## src/rtl/instr_fetch_unit.sv

```systemverilog
// Fetch stage: owns the fetch PC, keeps one instruction-memory read in flight and
// buffers returned words in a small prefetch FIFO feeding decode over valid/ready.
module instr_fetch_unit #(
  parameter int unsigned       ADDR_W     = 32,
  parameter int unsigned       INSTR_W    = 32,
  parameter logic [ADDR_W-1:0] RESET_PC   = '0,
  parameter int unsigned       FIFO_DEPTH = 2
) (
  input  logic               clk,
  input  logic               reset,
  output logic               imem_req,
  output logic [ADDR_W-1:0]  imem_addr,
  input  logic               imem_ack,
  input  logic [INSTR_W-1:0] imem_rdata,
  output logic               dec_valid,
  input  logic               dec_ready,
  output logic [INSTR_W-1:0] dec_instr,
  output logic [ADDR_W-1:0]  dec_pc,
  input  logic               branch_taken,
  input  logic [ADDR_W-1:0]  branch_target
);

  localparam int unsigned PTR_W = (FIFO_DEPTH > 1) ? $clog2(FIFO_DEPTH) : 1;
  localparam int unsigned CNT_W = PTR_W + 1;
  localparam int unsigned ENT_W = ADDR_W + INSTR_W;
  localparam logic [CNT_W-1:0] DEPTH_C = CNT_W'(FIFO_DEPTH);

  localparam logic [1:0] S_IDLE  = 2'd0;
  localparam logic [1:0] S_REQ   = 2'd1;
  localparam logic [1:0] S_DRAIN = 2'd2;

  logic [1:0]        state, state_nxt;
  logic [ADDR_W-1:0] fetch_pc, fetch_pc_nxt;
  logic              req_nxt;
  logic [ADDR_W-1:0] addr_nxt;

  logic [ENT_W-1:0]  mem [FIFO_DEPTH];
  logic [PTR_W-1:0]  wr_ptr, rd_ptr, wr_ptr_nxt, rd_ptr_nxt;
  logic [CNT_W-1:0]  count, count_pop, count_nxt;
  logic [ENT_W-1:0]  head_nxt;

  logic              push, pop;
  logic [ADDR_W-1:0] target;

  // Redirect wins over everything: wrong-path pushes and pops are suppressed.
  assign target    = branch_target & ~ADDR_W'(3);
  assign pop       = dec_valid & dec_ready & ~branch_taken;
  assign push      = (state == S_REQ) & imem_ack & ~branch_taken;
  assign count_pop = count - CNT_W'(pop);

  // FIFO bookkeeping and next head word (bypass when the pushed word becomes head).
  always_comb begin
    count_nxt  = count_pop + CNT_W'(push);
    wr_ptr_nxt = wr_ptr + PTR_W'(push);
    rd_ptr_nxt = rd_ptr + PTR_W'(pop);
    head_nxt   = '0;
    if (branch_taken) begin
      count_nxt  = '0;
      wr_ptr_nxt = '0;
      rd_ptr_nxt = '0;
    end else if (count_nxt != '0) begin
      if (count_pop == '0) head_nxt = {imem_addr, imem_rdata};
      else                 head_nxt = mem[rd_ptr_nxt];
    end
  end

  // Request FSM: next state, next request and fetch PC.
  always_comb begin
    state_nxt    = state;
    req_nxt      = imem_req;
    addr_nxt     = imem_addr;
    fetch_pc_nxt = fetch_pc;
    case (state)
      S_IDLE: begin
        if (branch_taken) begin
          fetch_pc_nxt = target;
          req_nxt      = 1'b1;
          addr_nxt     = target;
          state_nxt    = S_REQ;
        end else if (count_pop < DEPTH_C) begin
          req_nxt   = 1'b1;
          addr_nxt  = fetch_pc;
          state_nxt = S_REQ;
        end
      end
      S_REQ: begin
        if (branch_taken) begin
          fetch_pc_nxt = target;
          if (imem_ack) begin
            addr_nxt = target;
          end else begin
            state_nxt = S_DRAIN;
          end
        end else if (imem_ack) begin
          fetch_pc_nxt = fetch_pc + ADDR_W'(4);
          if (count_nxt < DEPTH_C) begin
            addr_nxt = fetch_pc + ADDR_W'(4);
          end else begin
            req_nxt   = 1'b0;
            state_nxt = S_IDLE;
          end
        end
      end
      S_DRAIN: begin
        if (branch_taken) fetch_pc_nxt = target;
        if (imem_ack) begin
          req_nxt   = 1'b1;
          addr_nxt  = branch_taken ? target : fetch_pc;
          state_nxt = S_REQ;
        end
      end
      default: begin
        req_nxt   = 1'b0;
        state_nxt = S_IDLE;
      end
    endcase
  end

  always_ff @(posedge clk or negedge reset) begin
    if (!reset) begin
      state     <= S_IDLE;
      fetch_pc  <= RESET_PC;
      imem_req  <= 1'b0;
      imem_addr <= RESET_PC;
      count     <= '0;
      wr_ptr    <= '0;
      rd_ptr    <= '0;
      dec_valid <= 1'b0;
      dec_pc    <= '0;
      dec_instr <= '0;
    end else begin
      state     <= state_nxt;
      fetch_pc  <= fetch_pc_nxt;
      imem_req  <= req_nxt;
      imem_addr <= addr_nxt;
      count     <= count_nxt;
      wr_ptr    <= wr_ptr_nxt;
      rd_ptr    <= rd_ptr_nxt;
      dec_valid <= (count_nxt != '0);
      {dec_pc, dec_instr} <= head_nxt;
    end
  end

  // Prefetch storage; contents are only meaningful under count, so no reset.
  always_ff @(posedge clk) begin
    if (push) mem[wr_ptr] <= {imem_addr, imem_rdata};
  end

endmodule
```

## config.mk

```make
export PLATFORM = asap7
export DESIGN_NAME = instr_fetch_unit
export DESIGN_NICKNAME = d
export VERILOG_FILES = /design/src/rtl/instr_fetch_unit.sv
export SDC_FILE = /design/constraint.sdc
export NUM_CORES = 1
export LEC_CHECK = 0
export ABC_AREA = 1
export BUFFER_PORTS_ARGS = -buffer_cell BUFx3_ASAP7_75t_R
export CAP_MARGIN = 20
export CORE_AREA = 1.5 1.5 24.1 19.8
export CORNER = WC
export CTS_CLUSTER_SIZE = 20
export DETAILED_ROUTE_END_ITERATION = 10
export DIE_AREA = 0 0 25.6 21.3
export PLACE_DENSITY = 0.8
export SKIP_CTS_REPAIR_TIMING = 1
export SYNTH_ARGS = -nofsm -noshare
export SYNTH_HDL_FRONTEND = slang
export SYNTH_SLANG_ARGS = --single-unit
```

## constraint.sdc

```tcl
# times in ps, capacitances in fF
create_clock -name clk -period 429 [get_ports clk]
set_input_delay 42.9 -clock clk [delete_from_list [all_inputs] [get_ports clk]]
set_output_delay 42.9 -clock clk [all_outputs]
set_load 2 [all_outputs]
```

==> flow_metrics.py, run 1 <==
metrics = {
    "logic_synthesis": {
        "synth_top_area_frac": 0.256,
        "synth.ff_latch_count": 264,
        "synth_fa_ha_area_frac": 0,
        "synth-compound-area-share": 0.177,
        "ys_seq_area_frac": 0.442,
        "synth_area_leaders": "DFFASRHQNx1 (26%), DFFHQNx1 (19%), AO21x1 (13%), NOR2x1 (13%), NAND2x1 (5.9%)",
        "syn-cell-area_um2": 201,
        "ys_types": 34,
        "postSynthAreaPerCell_um2": 0.129,
        "yosys.area_share.simple": 0.280,
        "synth_most_common_cell": "AO21x1",
        "async_flop_share": 0.515,
        "post_synth_xor_area_fraction": 0.0112,
        "post-synth-top-area-cell": "DFFASRHQNx1",
        "yosysWarnings": 1,
        "synth-main-ff-cell": "DFFASRHQNx1",
        "synth_cells": 1563,
        "synthTopCellsByCount": "AO21x1 (303), NOR2x1 (301), INVx1 (219)",
        "synth_comb_area_leader": "simple AND/OR/NAND/NOR gates",
    },
    "global_routing": {
        "use_m4": 0.0176,
        "grt_pass1_wl_mm": 6.49,
        "grt_util_all_layers": 0.0902,
        "grt_max_degree": 76,
        "busiest_layer": "M2",
        "gr-usage-m3": 0.187,
        "overflow": 0,
        "grt_pass1_vias": 12700,
        "m2_usage": 0.215,
    },
    "timing": {
        "setup_viol": 120,
        "maxSlewHeadroom": 0.277,
        "slew_viol_final": 0,
        "setup_ws_ps": -51.6,
        "hold_slack_ps": 1.32,
        "fin_crit_ps": 481,
        "fin_crit_sh": 1.12,
        "rsz0062_at_grt": "true",
        "skew_ps": 11.2,
        "finalHoldViolCount": 0,
        "finalSetupTns_ps": -4143,
        "clock.fmax_ghz": 2.08,
        "tightest_slew_ps": 231,
    },
    "run_status": {
        "violations": "negative setup slack",
        "status": "finished with violations",
    },
    "floorplan": {
        "io_pins": 167,
        "die_h_um": 21.3,
        "initial_core_util": 0.493,
        "die_width_um": 25.6,
        "row_count": 67,
        "core_um2": 408,
        "die_area_um2": 545,
    },
    "hold_path": {
        "hold_class": "input pin to flop",
    },
    "final_layout": {
        "postLayoutCoreUtil": 0.615,
        "layoutNonFillerInstCount": 2196,
        "area_growth_pct": 24.9,
        "fin_nets": 2121,
        "layout-drive-gt1-share": 0.326,
        "diodes": 0,
    },
    "setup_path": {
        "required_ps": 515,
        "end_kind": "flop",
        "critPathLaunchType": "flop",
        "cp_max_fo": 6,
        "r2r_slack_ps": -52,
        "critical-path-max-stage-delay_ps": 99,
        "critPathKind": "flop to flop",
        "critical_path.slowest_cell": "DFFASRHQNx1",
        "worstPathCellList": "NOR2x2 > NAND3x2 > XOR2x2 > BUFx3 > AOI21x1 > OAI21x1 > AOI21x1 > BUFx6f > BUFx12f > NAND2x1 > NAND2x1",
        "cp.arrival_ps": 567,
    },
    "clock_tree": {
        "htree_num_levels": 1,
        "cts_buffers": 17,
        "clk_latency_ps": 122,
        "cts_tree": "done",
        "cts_sinks": 264,
        "clk_pin_slew_ps": 23,
        "root_buffer": "BUFx8",
        "clock_path_buffers": 3,
    },
    "place": {
        "io_buffers": 164,
        "routabilityCongestion": 0.575,
        "place_inst": 2039,
        "dp.final_hpwl_mm": 3.04,
    },
    "pwr": {
        "irDropWorstVdd_v": 0.00500,
        "p_per_area_mw_per_mm2": 12200,
        "leakagePower_nw": 2950,
    },
    "routing": {
        "first_pass_iters": 4,
        "ant_nets": 0,
        "wl_per_cell_um": 2.01,
        "drt-initial-drc-count": 221,
        "vias_per_cell": 6.57,
        "totalWireLength_mm": 4.42,
        "drcViolationCount": 0,
        "vias": 14400,
    },
    "run": {
        "drv_cap": 0,
    },
}
[flip-flops by register name, summed over array words and instances, names as in the netlist]
name / count
count: 2
dec_instr: 32
dec_pc: 32
dec_valid: 1
fetch_pc: 32
imem_addr: 32
imem_req: 1
mem: 128
rd_ptr: 1
state: 2
wr_ptr: 1
[layout by cell type (no fill, tap or decap), types with 3 or more instances in the layout]
master / Yosys / final
BUFx10: 0 / 3
BUFx6f: 4 / 46
INVx2: 3 / 16
AO221x1: 3 / 3
DFFASRHQNx1: 136 / 136
NAND2x1: 135 / 125
AOI21x1: 17 / 17
INVx1: 219 / 205
AND3x1: 10 / 8
INVx3: 2 / 3
AO22x2: 0 / 16
OAI21x1: 27 / 27
BUFx16f: 0 / 14
XOR2x2: 12 / 12
NOR2x2: 52 / 71
BUFx8: 0 / 4
BUFx3: 6 / 191
BUFx2: 69 / 168
AO22x1: 20 / 4
NAND2x2: 1 / 11
AND4x1: 4 / 4
BUFx5: 0 / 3
NAND3x2: 2 / 3
TIEHIx1: 1 / 136
AOI22x1: 3 / 3
BUFx12f: 7 / 9
AO21x1: 303 / 302
NAND3x1: 6 / 5
BUFx4f: 0 / 5
DFFHQNx1: 128 / 128
NOR2x1: 301 / 282
AND2x2: 81 / 79
[routing by layer]
metal,wire length (um),part of all wire
M2,1630,0.37
M3,2210,0.50
M4,428,0.097
M5,149,0.034
M6,0,0
M7,0,0
[logic make-up (layout without fill, tap and decap cells)]
family | after synthesis | in the layout
simple gates | 596 | 597
compound gates | 377 | 377
buf+inv | 311 | 674
flops | 264 | 264
xor+xnor | 14 | 14
other cells | 1 | 136
[critical path: cells and delay by family, from the launching register on]
kind,cells,cell delay (ps)
compound gates,3,65
flops,1,99
buf+inv,3,107
xor+xnor,1,58
simple gates,4,110
[where the power goes]
part | internal, mW | switching [mW] | total [mW]
registers | 0.923 | 0.159 | 1.08
clock network | 0.225 | 0.200 | 0.425
logic | 0.769 | 0.798 | 1.57
[per-stage QoR]
stage,instance area (um2),setup slack (ps),power [mW]
after CTS,236,-51.2,2.94
after floorplan,207,-53.5,2.23
final,251,-51.6,3.08
after global placement,230,-37.9,2.50
after global routing,251,-69.5,3.18
after detailed placement,230,-43.9,2.52
[final timing paths]
| check | depth (start not counted) | endpoint | start |
|---|---|---|---|
| setup / recovery | 11 | imem_addr[15] | dec_valid |
| hold / removal | 5 | dec_instr[23] | imem_rdata[23] |
| setup reg to reg | 11 | imem_addr[15] | dec_valid |
| hold reg to reg | 1 | fetch_pc[0] | fetch_pc[0] |
| max in group asynchronous | 5 | dec_instr[0] | reset |
| min in group asynchronous | 5 | imem_addr[12] | reset |
[cell type report]
| type | count | area (um2) |
|---|---|---|
| fill | 2015 | 157 |
| multi-input combinational | 988 | 96.6 |
| sequential | 264 | 88.9 |
| timing repair buffer | 419 | 39.2 |
| inverter | 225 | 10.3 |
| clock buffer | 27 | 5.99 |
| tie | 136 | 5.95 |
| tap | 134 | 3.91 |
| clock inverter | 2 | 0.262 |
| timing repair inverter | 1 | 0.0583 |
(Power assumes the default switching activity.)
==> run 2: changes to the inputs <==
--- a/config.mk
+++ b/config.mk
@@ -8,11 +8,11 @@
 export ABC_AREA = 1
 export BUFFER_PORTS_ARGS = -buffer_cell BUFx3_ASAP7_75t_R
 export CAP_MARGIN = 20
-export CORE_AREA = 1.5 1.5 24.1 19.8
+export CORE_AREA = 1.5 1.5 21.7 21.9
 export CORNER = WC
 export CTS_CLUSTER_SIZE = 20
 export DETAILED_ROUTE_END_ITERATION = 10
-export DIE_AREA = 0 0 25.6 21.3
+export DIE_AREA = 0 0 23.2 23.4
 export PLACE_DENSITY = 0.8
 export SKIP_CTS_REPAIR_TIMING = 1
 export SYNTH_ARGS = -nofsm -noshare
==> run 2 against run 1 <==
  * The run still ends with negative setup slack unresolved
  * Core utilization up 3.7 points
  * Sequential power hardly changed
  * Register-to-register slack improved by 2 ps
  * Largest power group unchanged
  * Critical endpoint is now dec_pc[21]
  * Combinational power up 3%
  * Global-route usage is 0.15 points higher
  * Routed wire length increased by 7.0%
  * Clock power increased by 24%
  * Largest cell class unchanged
  * Worst hold slack better by 12 ps
  * Maximum frequency grew 0.33%
  * Critical path type unchanged
  * Final area increased by 5.8%
  * Clock skew barely moved
  * Sequential share of layout area fell by 1.9 points
==> flow_metrics.py, run 2 (synthesized netlist as in run 1, its figures left out) <==
metrics = {
    "timing": {
        "clock.fmax_ghz": 2.09,
        "fin_crit_sh": 1.12,
        "setup_viol": 176,
        "tightest_slew_ps": 218,
        "fin_crit_ps": 479,
        "finalHoldViolCount": 0,
        "maxSlewHeadroom": 0.319,
        "rsz0062_at_grt": "true",
        "slew_viol_final": 0,
        "skew_ps": 11.3,
        "setup_ws_ps": -50.0,
    },
    "routing": {
        "drt-m2-wl_mm": 1.63,
        "first_pass_iters": 4,
        "drt-initial-drc-count": 228,
        "totalWireLength_mm": 4.73,
        "ant_nets": 0,
        "vias": 15000,
        "m3WireLength_mm": 2.45,
        "drcViolationCount": 0,
        "route.m4.wl_um": 513,
        "vias_per_cell": 6.45,
        "wl_per_cell_um": 2.03,
    },
    "floorplan": {
        "initial_core_util": 0.493,
        "die_width_um": 23.2,
        "die_area_um2": 543,
        "die_h_um": 23.4,
        "row_count": 75,
        "io_pins": 167,
        "core_um2": 408,
    },
    "place": {
        "dpl_cell_area_um2": 231,
        "place_inst": 2062,
        "dp.final_hpwl_mm": 3.12,
        "io_buffers": 164,
        "routabilityCongestion": 0.561,
    },
    "clock_tree": {
        "cts_sinks": 264,
        "root_buffer": "BUFx4",
        "clock_path_buffers": 3,
        "cts_buffers": 35,
        "cts_tree": "done",
        "htree_num_levels": 2,
        "clk_pin_slew_ps": 23,
        "clk_latency_ps": 144,
    },
    "run_status": {
        "status": "finished with violations",
        "violations": "negative setup slack",
    },
    "pwr": {
        "leakagePower_nw": 3340,
        "irDropWorstVdd_v": 0.00499,
        "p_per_area_mw_per_mm2": 12100,
    },
    "final_layout": {
        "area_growth_pct": 32.1,
        "diodes": 0,
        "largest_reg_flops": 128,
        "fin_nets": 2221,
        "finalInstanceArea_um2": 266,
        "largest-register": "mem",
        "fillers": 1908,
        "layoutNonFillerInstCount": 2329,
        "layout-drive-gt1-share": 0.368,
        "final_cell_mix": "AO21x1 (296), NOR2x1 (264), BUFx2 (240), INVx1 (209), BUFx3 (183)",
        "final_common_cell": "AO21x1",
    },
    "hold_path": {
        "hold_depth": 7,
        "hold_class": "input pin to flop",
    },
    "global_routing": {
        "grt_max_degree": 81,
        "grt_pass1_vias": 13000,
        "overflow": 0,
        "grt_util_all_layers": 0.0917,
        "grt_pass1_wl_mm": 6.55,
    },
    "setup_path": {
        "worstSetupStartpoint": "state[1]",
        "cp_max_fo": 14,
        "required_ps": 536,
        "r2r_slack_ps": -50,
        "cp.arrival_ps": 586,
        "end_kind": "flop",
        "worstReg2RegEnd": "dec_pc[21]",
        "reg2reg_depth": 12,
        "critPathKind": "flop to flop",
        "crit_end": "dec_pc[21]",
        "rr_startpoint": "state[1]",
        "critPathLaunchType": "flop",
    },
    "run": {
        "drv_cap": 0,
    },
}
[run 2: through the flow]
| stage | setup slack [ps] | hold slack [ps] | total power [mW] | util | TNS, ps |
|---|---|---|---|---|---|
| final | -50.0 | 13.4 | 3.23 | 0.652 | -4700 |
| after CTS | -54.7 | -81.9 | 3.05 | 0.590 | -4054 |
| after floorplan | -53.5 | 14.7 | 2.23 | - | -7002 |
| after global placement | -37.2 | 74.3 | 2.50 | 0.567 | -2662 |
| after global routing | -60.6 | 2.76 | 3.34 | 0.652 | -6686 |
| after detailed placement | -45.8 | 75.8 | 2.52 | 0.567 | -3607 |
[run 2: metal layers]
metal,GRT usage,vias up,share of wire
M1,-,5879,-
M2,0.205,8037,0.34
M3,0.193,928,0.52
M4,0.0276,169,0.11
M5,0.0218,0,0.030
M6,0,0,0
M7,0,-,0
[run 2: power breakdown]
group / internal (mW) / switching [mW]
Combinational: 0.794 / 0.809
Clock: 0.317 / 0.210
Sequential: 0.922 / 0.169
[run 2: how the worst min path moves through the flow]
stage / from / endpoint
finish: branch_target[20] / imem_addr[20]
global route: branch_target[16] / imem_addr[16]
CTS: reset / dec_instr[25]
detailed placement: reset / dec_instr[18]
global placement: reset / dec_instr[19]
floorplan: reset / count[0]
[run 2: critical path, stage by stage (launching register included)]
cell         delay, ps
DFFASRHQNx1         92
BUFx6f              39
INVx8               11
NOR2x2              17
NAND3x2             34
AOI21x1             34
NAND2x2             36
INVx3               21
NOR2x2              20
INVx2               13
AND2x4              40
BUFx10              53
NOR2x2              21
[run 2: area by class of cell]
class | instances | area (um2) | share of cell area
inverter | 225 | 10.2 | 0.0385
timing repair buffer | 502 | 49.0 | 0.185
tap | 150 | 4.37 | 0.0165
sequential | 264 | 88.9 | 0.334
clock buffer | 62 | 9.27 | 0.0349
multi-input combinational | 987 | 97.8 | 0.368
clock inverter | 2 | 0.146 | 0.000549
tie | 136 | 5.95 | 0.0224
timing repair inverter | 1 | 0.0729 | 0.000274
==> run 3: changes to the inputs <==
--- a/config.mk
+++ b/config.mk
@@ -10,10 +10,12 @@
 export CAP_MARGIN = 20
 export CORE_AREA = 1.5 1.5 21.7 21.9
 export CORNER = WC
+export CTS_BUF_LIST = BUFx4_ASAP7_75t_R BUFx8_ASAP7_75t_R
 export CTS_CLUSTER_SIZE = 20
 export DETAILED_ROUTE_END_ITERATION = 10
 export DIE_AREA = 0 0 23.2 23.4
 export PLACE_DENSITY = 0.8
+export RECOVER_POWER = 50
 export SKIP_CTS_REPAIR_TIMING = 1
 export SYNTH_ARGS = -nofsm -noshare
 export SYNTH_HDL_FRONTEND = slang
==> run 3 against run 2 <==
  * The run ends with max-slew violations, negative setup slack unresolved
  * Sequential power is essentially flat
  * Routed wire length shrank 2.4%
  * Clock skew shrank 0.75 ps
  * Register-to-register slack gained 2 ps
  * Combinational power shrank 2%
  * First-iteration DRC count grew 19%
  * Maximum frequency grew 0.45%
  * Global-route usage is essentially flat
  * Largest power group unchanged
==> flow_metrics.py, run 3 (synthesized netlist as in run 1, its figures left out) <==
metrics = {
    "setup_path": {
        "crit_top_cell": "NOR2x2",
        "crit_buf_inv": 3,
        "cp.arrival_ps": 587,
        "end_kind": "flop",
        "cp_top_family": "simple AND/OR/NAND/NOR gates",
        "critical-path-max-stage-delay_ps": 100,
        "worstPathCellList": "NOR2x2 > NAND3x2 > XOR2x2 > NAND2x2 > INVx3 > NOR2x2 > INVx2 > AND2x4 > BUFx10 > NOR2x2",
        "critPathKind": "flop to flop",
        "required_ps": 539,
        "critPathLaunchType": "flop",
        "critical_path.slowest_cell": "DFFASRHQNx1",
        "cp_max_fo": 14,
    },
    "routing": {
        "totalWireLength_mm": 4.61,
        "drt-initial-drc-count": 272,
        "vias_per_cell": 6.44,
        "drcViolationCount": 0,
        "vias": 14900,
        "route.m4.wl_um": 502,
        "m3WireLength_mm": 2.39,
        "first_pass_iters": 4,
        "ant_nets": 0,
        "drt-m2-wl_mm": 1.58,
        "wl_per_cell_um": 1.99,
    },
    "timing": {
        "clock.fmax_ghz": 2.10,
        "finalHoldViolCount": 0,
        "setup_viol": 172,
        "slew_viol_final": 67,
        "fin_crit_ps": 477,
        "maxSlewHeadroom": -0.602,
        "finalSetupTns_ps": -4750,
        "fin_crit_sh": 1.11,
        "skew_ps": 10.5,
        "setup_ws_ps": -47.8,
        "hold_slack_ps": 13.4,
        "tightest_slew_ps": 513,
        "rsz0062_at_grt": "true",
    },
    "final_layout": {
        "ff_latch_area_um2": 88.9,
        "fin_nets": 2211,
        "fillers": 1921,
        "area_growth_pct": 30.0,
        "largest-register": "mem",
        "largest_reg_flops": 128,
        "multi_input_area_um2": 98.0,
        "layout-drive-gt1-share": 0.368,
        "diodes": 0,
        "final_common_cell": "AO21x1",
        "final_cell_mix": "AO21x1 (296), NOR2x1 (261), BUFx2 (230), INVx1 (208), BUFx3 (189)",
    },
    "hold_path": {
        "hold_class": "input pin to flop",
    },
    "clock_tree": {
        "cts_tree": "done",
        "htree_num_levels": 2,
        "root_buffer": "BUFx4",
        "clk_latency_ps": 143,
        "cts_buffers": 35,
        "clock_path_buffers": 3,
        "cts_sinks": 264,
        "clk_pin_slew_ps": 23,
    },
    "global_routing": {
        "grt_max_degree": 81,
        "grt_pass1_vias": 13000,
        "grt_pass1_wl_mm": 6.57,
        "grt_util_all_layers": 0.0921,
        "overflow": 0,
    },
    "run": {
        "drv_cap": 0,
    },
    "floorplan": {
        "initial_core_util": 0.493,
        "io_pins": 167,
        "die_area_um2": 543,
        "core_um2": 408,
        "row_count": 75,
        "die_h_um": 23.4,
        "die_width_um": 23.2,
    },
    "run_status": {
        "status": "finished with violations",
        "violations": "max-slew violations, negative setup slack",
    },
    "place": {
        "routabilityCongestion": 0.561,
        "dp.final_hpwl_mm": 3.12,
        "io_buffers": 164,
    },
    "pwr": {
        "p_per_area_mw_per_mm2": 12100,
        "leakagePower_nw": 3140,
        "irDropWorstVdd_v": 0.00502,
    },
}
## run 3: cell count changes in the layout (fill, tap and decap cells not counted), sizes merged
cell and change:
BUF -15, INV +5
## run 3: area by class of cell
cell class              count  area share
clock inverters             7     0.00190
well taps                 150      0.0167
tie cells                 136      0.0227
multi-input cells         987       0.375
repair inverters            1    0.000279
flip-flops and latches    264       0.340
inverters                 225      0.0393
clock buffers              57      0.0320
repair buffers            492       0.172
## run 3: metrics by stage
stage,setup slack (ps),util,power [mW],std cells,instance area (um2)
floorplan,-53.5,-,2.23,1698,207
global placement,-37.2,0.567,2.50,2062,231
detailed placement,-45.8,0.567,2.52,2062,231
CTS,-54.5,0.588,3.02,2126,240
global route,-59.7,0.641,3.28,2319,261
finish,-47.8,0.641,3.16,2319,261
## run 3: power by group
group          total [mW]  switching (mW)  internal [mW]
combinational        1.57           0.798          0.774
clock               0.498           0.208          0.290
sequential           1.09           0.170          0.922
total                3.16            1.18           1.99
## run 3: path summary, 6_finish.rpt
kind                              startpoint            end  slack, ps  cells after the start
min in group asynchronous              reset  dec_instr[12]         71                      7
max                                dec_valid     dec_pc[21]        -48                     10
min reg2reg                      fetch_pc[0]    fetch_pc[0]         84                      1
max reg2reg                        dec_valid     dec_pc[21]        -48                     10
min                        branch_target[20]  imem_addr[20]         13                      7
max in group asynchronous              reset  dec_instr[31]        125                      7
## run 3: metal layers
metal / vias up / global-route usage / share of wire
M6: 0 / 0 / 0
M1: 5859 / - / -
M3: 914 / 0.193 / 0.52
M7: - / 0 / 0
M4: 155 / 0.0284 / 0.11
M5: 0 / 0.0215 / 0.031
M2: 8008 / 0.205 / 0.34
## run 3: worst register-to-register path, stage by stage (launching register included)
cell,delay [ps]
DFFASRHQNx1,100
NOR2x2,37
NAND3x2,41
XOR2x2,59
NAND2x2,27
INVx3,21
NOR2x2,20
INVx2,13
AND2x4,40
BUFx10,52
NOR2x2,35
